### config.mk
export PLATFORM = asap7
export DESIGN_NAME = uart_rx_flat
export DESIGN_NICKNAME = d
export VERILOG_FILES = /design/src/rtl/uart_rx_pkg.sv /design/src/rtl/uart_rx_if.sv /design/src/rtl/uart_sync2ff.sv /design/src/rtl/uart_rx.sv /design/src/flat_wrapper.sv
export SDC_FILE = /design/constraint.sdc
export NUM_CORES = 1
export LEC_CHECK = 0
export BUFFER_PORTS_ARGS = -buffer_cell BUFx4_ASAP7_75t_R
export CORE_ASPECT_RATIO = 1.4
export CORE_UTILIZATION = 25
export CORNER = BC
export CTS_CLUSTER_DIAMETER = 40
export DETAILED_ROUTE_END_ITERATION = 8
export GPL_TIMING_DRIVEN = 1
export HOLD_SLACK_MARGIN = 5.0
export PLACE_DENSITY_LB_ADDON = 0.25
export SLEW_MARGIN = 20
export SYNTH_ARGS = -nofsm -noshare
export SYNTH_HDL_FRONTEND = slang
export SYNTH_SLANG_ARGS = --single-unit
### constraint.sdc
# times in ps, capacitances in fF
create_clock -name i_clock -period 230 [get_ports i_clock]
set_input_delay 23 -clock i_clock [delete_from_list [all_inputs] [get_ports i_clock]]
set_output_delay 23 -clock i_clock [all_outputs]
set_load 0.5 [all_outputs]
### src/rtl/uart_rx_pkg.sv
// Shared UART definitions: default frame geometry and one-hot receiver state encoding.
// Used by uart_rx and the companion transmitter.
package uart_rx_pkg;

  localparam int DEF_DATA_BITS  = 8;
  localparam int DEF_OVERSAMPLE = 16;

  typedef enum logic [4:0] {
    ST_IDLE   = 5'b00001,
    ST_START  = 5'b00010,
    ST_DATA   = 5'b00100,
    ST_PARITY = 5'b01000,
    ST_STOP   = 5'b10000
  } rx_state_t;

endpackage

### src/rtl/uart_rx_if.sv
// UART receiver bus: tick/serial-line inputs and received-word outputs.
// The master modport drives the line; the slave modport is the receiver.
interface uart_rx_if
  import uart_rx_pkg::*;
#(
  parameter int DATA_BITS = DEF_DATA_BITS
) ();

  logic                 i_tick;
  logic                 i_rx_data;
  logic [DATA_BITS-1:0] o_data_byte;
  logic                 o_done_bit;
  logic                 o_frame_error;
  logic                 o_parity_error;

  modport master (
    output i_tick, i_rx_data,
    input  o_data_byte, o_done_bit, o_frame_error, o_parity_error
  );

  modport slave (
    input  i_tick, i_rx_data,
    output o_data_byte, o_done_bit, o_frame_error, o_parity_error
  );

endinterface

### src/rtl/uart_sync2ff.sv
// Two-flop synchronizer for the asynchronous serial line; 2-clock latency, no backpressure.
// Resets to 1 so a reset never looks like a start bit.
module uart_sync2ff (
  input  logic i_clock,
  input  logic i_reset,
  input  logic d,
  output logic q
);

  logic meta;

  always_ff @(posedge i_clock or negedge i_reset) begin
    if (!i_reset) begin
      meta <= 1'b1;
      q    <= 1'b1;
    end else begin
      meta <= d;
      q    <= meta;
    end
  end

endmodule

### src/rtl/uart_rx.sv
// Oversampled UART receiver; done pulses one clock after the stop-bit sample, no backpressure.
// Optional even-parity bit enabled by defining UART_RX_PARITY_EN.
module uart_rx
  import uart_rx_pkg::*;
#(
  parameter int DATA_BITS  = DEF_DATA_BITS,
  parameter int OVERSAMPLE = DEF_OVERSAMPLE
) (
  input  logic      i_clock,
  input  logic      i_reset,
  uart_rx_if.slave  rx
);

  localparam int CW = $clog2(OVERSAMPLE);
  localparam int IW = $clog2(DATA_BITS);
  localparam logic [CW-1:0] CNT_MID  = CW'(OVERSAMPLE / 2 - 1);
  localparam logic [CW-1:0] CNT_LAST = CW'(OVERSAMPLE - 1);
  localparam logic [IW-1:0] IDX_LAST = IW'(DATA_BITS - 1);

  logic                 rx_s;
  rx_state_t            state, state_next;
  logic [CW-1:0]        cnt, cnt_next;
  logic [IW-1:0]        idx, idx_next;
  logic [DATA_BITS-1:0] shift, shift_next;
  logic                 finish;
  logic [DATA_BITS-1:0] data_q;
  logic                 done_q;
  logic                 ferr_q;

  uart_sync2ff u_sync (
    .i_clock (i_clock),
    .i_reset (i_reset),
    .d       (rx.i_rx_data),
    .q       (rx_s)
  );

`ifdef UART_RX_PARITY_EN
  logic par_q, par_next;
  logic perr_q;
`endif

  always_comb begin
    state_next = state;
    cnt_next   = cnt;
    idx_next   = idx;
    shift_next = shift;
    finish     = 1'b0;
`ifdef UART_RX_PARITY_EN
    par_next   = par_q;
`endif
    if (rx.i_tick) begin
      unique case (state)
        ST_IDLE: begin
          if (!rx_s) begin
            cnt_next   = '0;
            state_next = ST_START;
          end
        end
        ST_START: begin
          // Mid start bit: a high line here means the falling edge was a glitch.
          if (cnt == CNT_MID) begin
            cnt_next   = '0;
            state_next = rx_s ? ST_IDLE : ST_DATA;
          end else begin
            cnt_next = cnt + 1'b1;
          end
        end
        ST_DATA: begin
          if (cnt == CNT_LAST) begin
            cnt_next   = '0;
            shift_next = {rx_s, shift[DATA_BITS-1:1]};
            if (idx == IDX_LAST) begin
              idx_next = '0;
`ifdef UART_RX_PARITY_EN
              state_next = ST_PARITY;
`else
              state_next = ST_STOP;
`endif
            end else begin
              idx_next = idx + 1'b1;
            end
          end else begin
            cnt_next = cnt + 1'b1;
          end
        end
`ifdef UART_RX_PARITY_EN
        ST_PARITY: begin
          if (cnt == CNT_LAST) begin
            cnt_next   = '0;
            par_next   = rx_s;
            state_next = ST_STOP;
          end else begin
            cnt_next = cnt + 1'b1;
          end
        end
`endif
        ST_STOP: begin
          if (cnt == CNT_LAST) begin
            cnt_next   = '0;
            finish     = 1'b1;
            state_next = ST_IDLE;
          end else begin
            cnt_next = cnt + 1'b1;
          end
        end
        default: begin
          cnt_next   = '0;
          idx_next   = '0;
          state_next = ST_IDLE;
        end
      endcase
    end
  end

  always_ff @(posedge i_clock or negedge i_reset) begin
    if (!i_reset) begin
      state <= ST_IDLE;
      cnt   <= '0;
      idx   <= '0;
      shift <= '0;
    end else begin
      state <= state_next;
      cnt   <= cnt_next;
      idx   <= idx_next;
      shift <= shift_next;
    end
  end

  // Outputs load on the stop-sample edge and hold until the next completed frame.
  always_ff @(posedge i_clock or negedge i_reset) begin
    if (!i_reset) begin
      data_q <= '0;
      done_q <= 1'b0;
      ferr_q <= 1'b0;
    end else begin
      done_q <= finish;
      if (finish) begin
        data_q <= shift;
        ferr_q <= ~rx_s;
      end
    end
  end

`ifdef UART_RX_PARITY_EN
  always_ff @(posedge i_clock or negedge i_reset) begin
    if (!i_reset) begin
      par_q  <= 1'b0;
      perr_q <= 1'b0;
    end else begin
      par_q <= par_next;
      if (finish) begin
        perr_q <= ^{shift, par_q};
      end
    end
  end

  assign rx.o_parity_error = perr_q;
`else
  assign rx.o_parity_error = 1'b0;
`endif

  assign rx.o_data_byte   = data_q;
  assign rx.o_done_bit    = done_q;
  assign rx.o_frame_error = ferr_q;

endmodule

### src/flat_wrapper.sv
// flat-port wrapper written by rule: the top's interface ports become plain ports
module uart_rx_flat import uart_rx_pkg::*;
#(
  parameter int DATA_BITS  = DEF_DATA_BITS,
  parameter int OVERSAMPLE = DEF_OVERSAMPLE
)
  (i_clock, i_reset, rx_i_tick, rx_i_rx_data, rx_o_data_byte, rx_o_done_bit, rx_o_frame_error, rx_o_parity_error);
  uart_rx_if #(.DATA_BITS(DATA_BITS)) rx_i ();
  input  logic i_clock;
  input  logic i_reset;
  input wire logic [$bits(rx_i.i_tick)-1:0] rx_i_tick;
  input wire logic [$bits(rx_i.i_rx_data)-1:0] rx_i_rx_data;
  output wire logic [$bits(rx_i.o_data_byte)-1:0] rx_o_data_byte;
  output wire logic [$bits(rx_i.o_done_bit)-1:0] rx_o_done_bit;
  output wire logic [$bits(rx_i.o_frame_error)-1:0] rx_o_frame_error;
  output wire logic [$bits(rx_i.o_parity_error)-1:0] rx_o_parity_error;
  assign rx_i.i_tick = rx_i_tick;
  assign rx_i.i_rx_data = rx_i_rx_data;
  assign rx_o_data_byte = rx_i.o_data_byte;
  assign rx_o_done_bit = rx_i.o_done_bit;
  assign rx_o_frame_error = rx_i.o_frame_error;
  assign rx_o_parity_error = rx_i.o_parity_error;
  uart_rx #(.DATA_BITS(DATA_BITS), .OVERSAMPLE(OVERSAMPLE)) u_core (.i_clock(i_clock), .i_reset(i_reset), .rx(rx_i));
endmodule
==> reports/metrics.cfg <==
[cts]
numClockSinks=31
holdBufCountCts=5
cts_max_level=2
clk_latency_ps=40
cts_tree=built
clk_pin_slew_ps=15
root_buffer=BUFx4
cts_setup_buffers=0
cts-resized-gates=0
cts_buffers=5
clock_path_buffers=2

[drt]
drt_iter0_markers=12
vias=1425
ant_nets=0
viasPerCell=5.035
drt-total-wl_um=369
drc_errors=0
firstDrtPassIters=3
wire_per_inst_um=1.304

[global_route]
track_usage=0.03792
grt_pass1_wl_um=629
grt_overflow_total=0
grt_pass1_vias=1382
grt_max_degree=25

[timing]
clock_skew_ps=2.490
min_period_over_period=0.8863
holdWs_ps=9.848
layout_setup_ws_ps=26.14
final.min_clock_period_ps=203.9
maxSlewViolCount=0
tightest_slew_ps=65.88
hold_viol=0
slew-limit-headroom=0.7941
setup_viol=0
final.setup.tns_ps=0
max_freq_ghz=4.905
rsz0062_at_grt=false

[finish]
fin_nets=206
antenna_cells=0
fill_cells=430
final_cell_mix=31 x DFFASRHQNx1, 31 x TIEHIx1, 25 x INVx1
drive_above_1_share=0.2611
area_growth_pct=27.76

[placed_design]
io_buffers=13
gp_congestion=0.4924
post-dp-hpwl_um=271.4
dp_slack_ps=29.72

[power_and_ir_drop]
ir_worst_vdd_v=0.004666
seqPwrFrac=0.366
p_sw_frac=0.3504
p_sw_uw=176.4
clockPowerShare=0.347
leakagePower_uw=0.01397
p_per_area_mw_per_mm2=17950
pwr-share-comb=0.288
intPower_uw=327.1

[critical_path]
startpoint_type=register
worst_setup_path_end_kind=register
critical_path_arrival_ps=232
cp.required_ps=258
critPathMaxFanout=6
crit_type=register to register

[floorplanning]
dieHeight_um=13.09
fp.coreArea_um2=85.15
dieArea_um2=129.8
ios=15
die_w_um=9.920
initial_core_util=0.2579
rows=40

[synth]
synth.distinct_cells=25
postSynthAreaPerCell_um2=0.1464
syn_inst=150
yosysWarningCount=1
yosysSeqAreaShare=0.5352
netlist_area_um2=21.96
synth-seq-cells=31

[min_path]
hold_class=input pin to register

[outcome]
outcome=finished clean

[run]
max_cap_violations=0

-- critical path, stage by stage (launching register included) --
cell         delay (ps)
DFFASRHQNx1          54
OR4x1                37
AND5x1               25
OR5x1                42
NOR2x1               13
AO21x2               17
-- cell usage after synthesis (all sizes together) --
library cell,count,share of area
AOI221,2,0.019
OA21,12,0.056
BUF,4,0.015
OR3,4,0.016
AO22,1,0.0060
AND3,7,0.028
OR4,2,0.0093
OR5,1,0.0053
OAI21,1,0.0053
AO21,15,0.060
TIEHI,1,0.0020
OR2,3,0.013
AND5,3,0.016
INV,25,0.050
AOI21,8,0.042
TIELO,1,0.0020
NAND2,12,0.048
AND2,9,0.036
AND4,6,0.029
NOR2,2,0.0080
DFFASRHQN,31,0.54
-- worst paths after layout --
check / from / endpoint / slack (ps) / cells after the start
max: u_core.cnt[0] / u_core.idx[2] / 26 / 5
min: rx_i_rx_data / u_core.u_sync.meta / 10 / 3
max reg2reg: u_core.cnt[0] / u_core.idx[2] / 26 / 5
min reg2reg: u_core.u_sync.meta / u_core.u_sync.q / 32 / 1
max in group asynchronous: i_reset / u_core.rx.o_data_byte[2] / 177 / 4
min in group asynchronous: i_reset / u_core.shift[1] / 13 / 3
-- power groups by stage --
| stage | Clock, µW | Sequential (µW) | Combinational, µW |
|---|---|---|---|
| after global placement | 0 | 187 | 143 |
| after floorplan | 0 | 185 | 123 |
| after CTS | 180 | 184 | 144 |
| final | 175 | 184 | 145 |
| after global routing | 185 | 186 | 151 |
| after detailed placement | 0 | 188 | 142 |
-- per-layer routing --
layer	routed length (µm)	global-route usage	up-vias
M1	-	-	573
M2	133	0.07225	803
M3	203	0.08378	40
M4	24	0.01624	9
M5	7	0.01218	0
M6	0	0	0
M7	0	0	-
-- registers in the layout, indices dropped and copies added (netlist names) --
signal and count:
u_core.u_sync.meta 1, u_core.idx 3, u_core.shift 8, u_core.u_sync.q 1
u_core.rx.o_data_byte 8, u_core.rx.o_done_bit 1, u_core.cnt 4, u_core.state 4
u_core.rx.o_frame_error 1
-- layout make-up --
cell class / instances / area [µm²] / share of cell area
multi-input combinational: 88 / 8.704 / 0.3103
clock inverter: 1 / 0.07290 / 0.002599
clock buffer: 7 / 0.9185 / 0.03274
sequential: 31 / 11.75 / 0.4189
tie: 32 / 1.400 / 0.04990
inverter: 25 / 1.094 / 0.03898
tap: 80 / 2.333 / 0.08316
timing repair buffer: 19 / 1.779 / 0.06341
-- per-stage QoR --
stage | instances | utilization | power, µW | area, µm²
floorplan | 180 | - | 308.4 | 23.27
global placement | 270 | 0.3135 | 330.5 | 26.70
detailed placement | 270 | 0.3135 | 329.9 | 26.70
CTS | 283 | 0.3295 | 507.9 | 28.05
global route | 283 | 0.3295 | 522.6 | 28.05
finish | 283 | 0.3295 | 503.5 | 28.05
-- cell families after synthesis --
kind of cell	count (synthesis)	share of synthesized area
AOI/OAI and AO/OA	39	0.1886
buffers and inverters	29	0.06441
DFF	31	0.5352
and+or+nand+nor	49	0.2078
other	2	0.003984
Power figures use the tool's default switching activity.
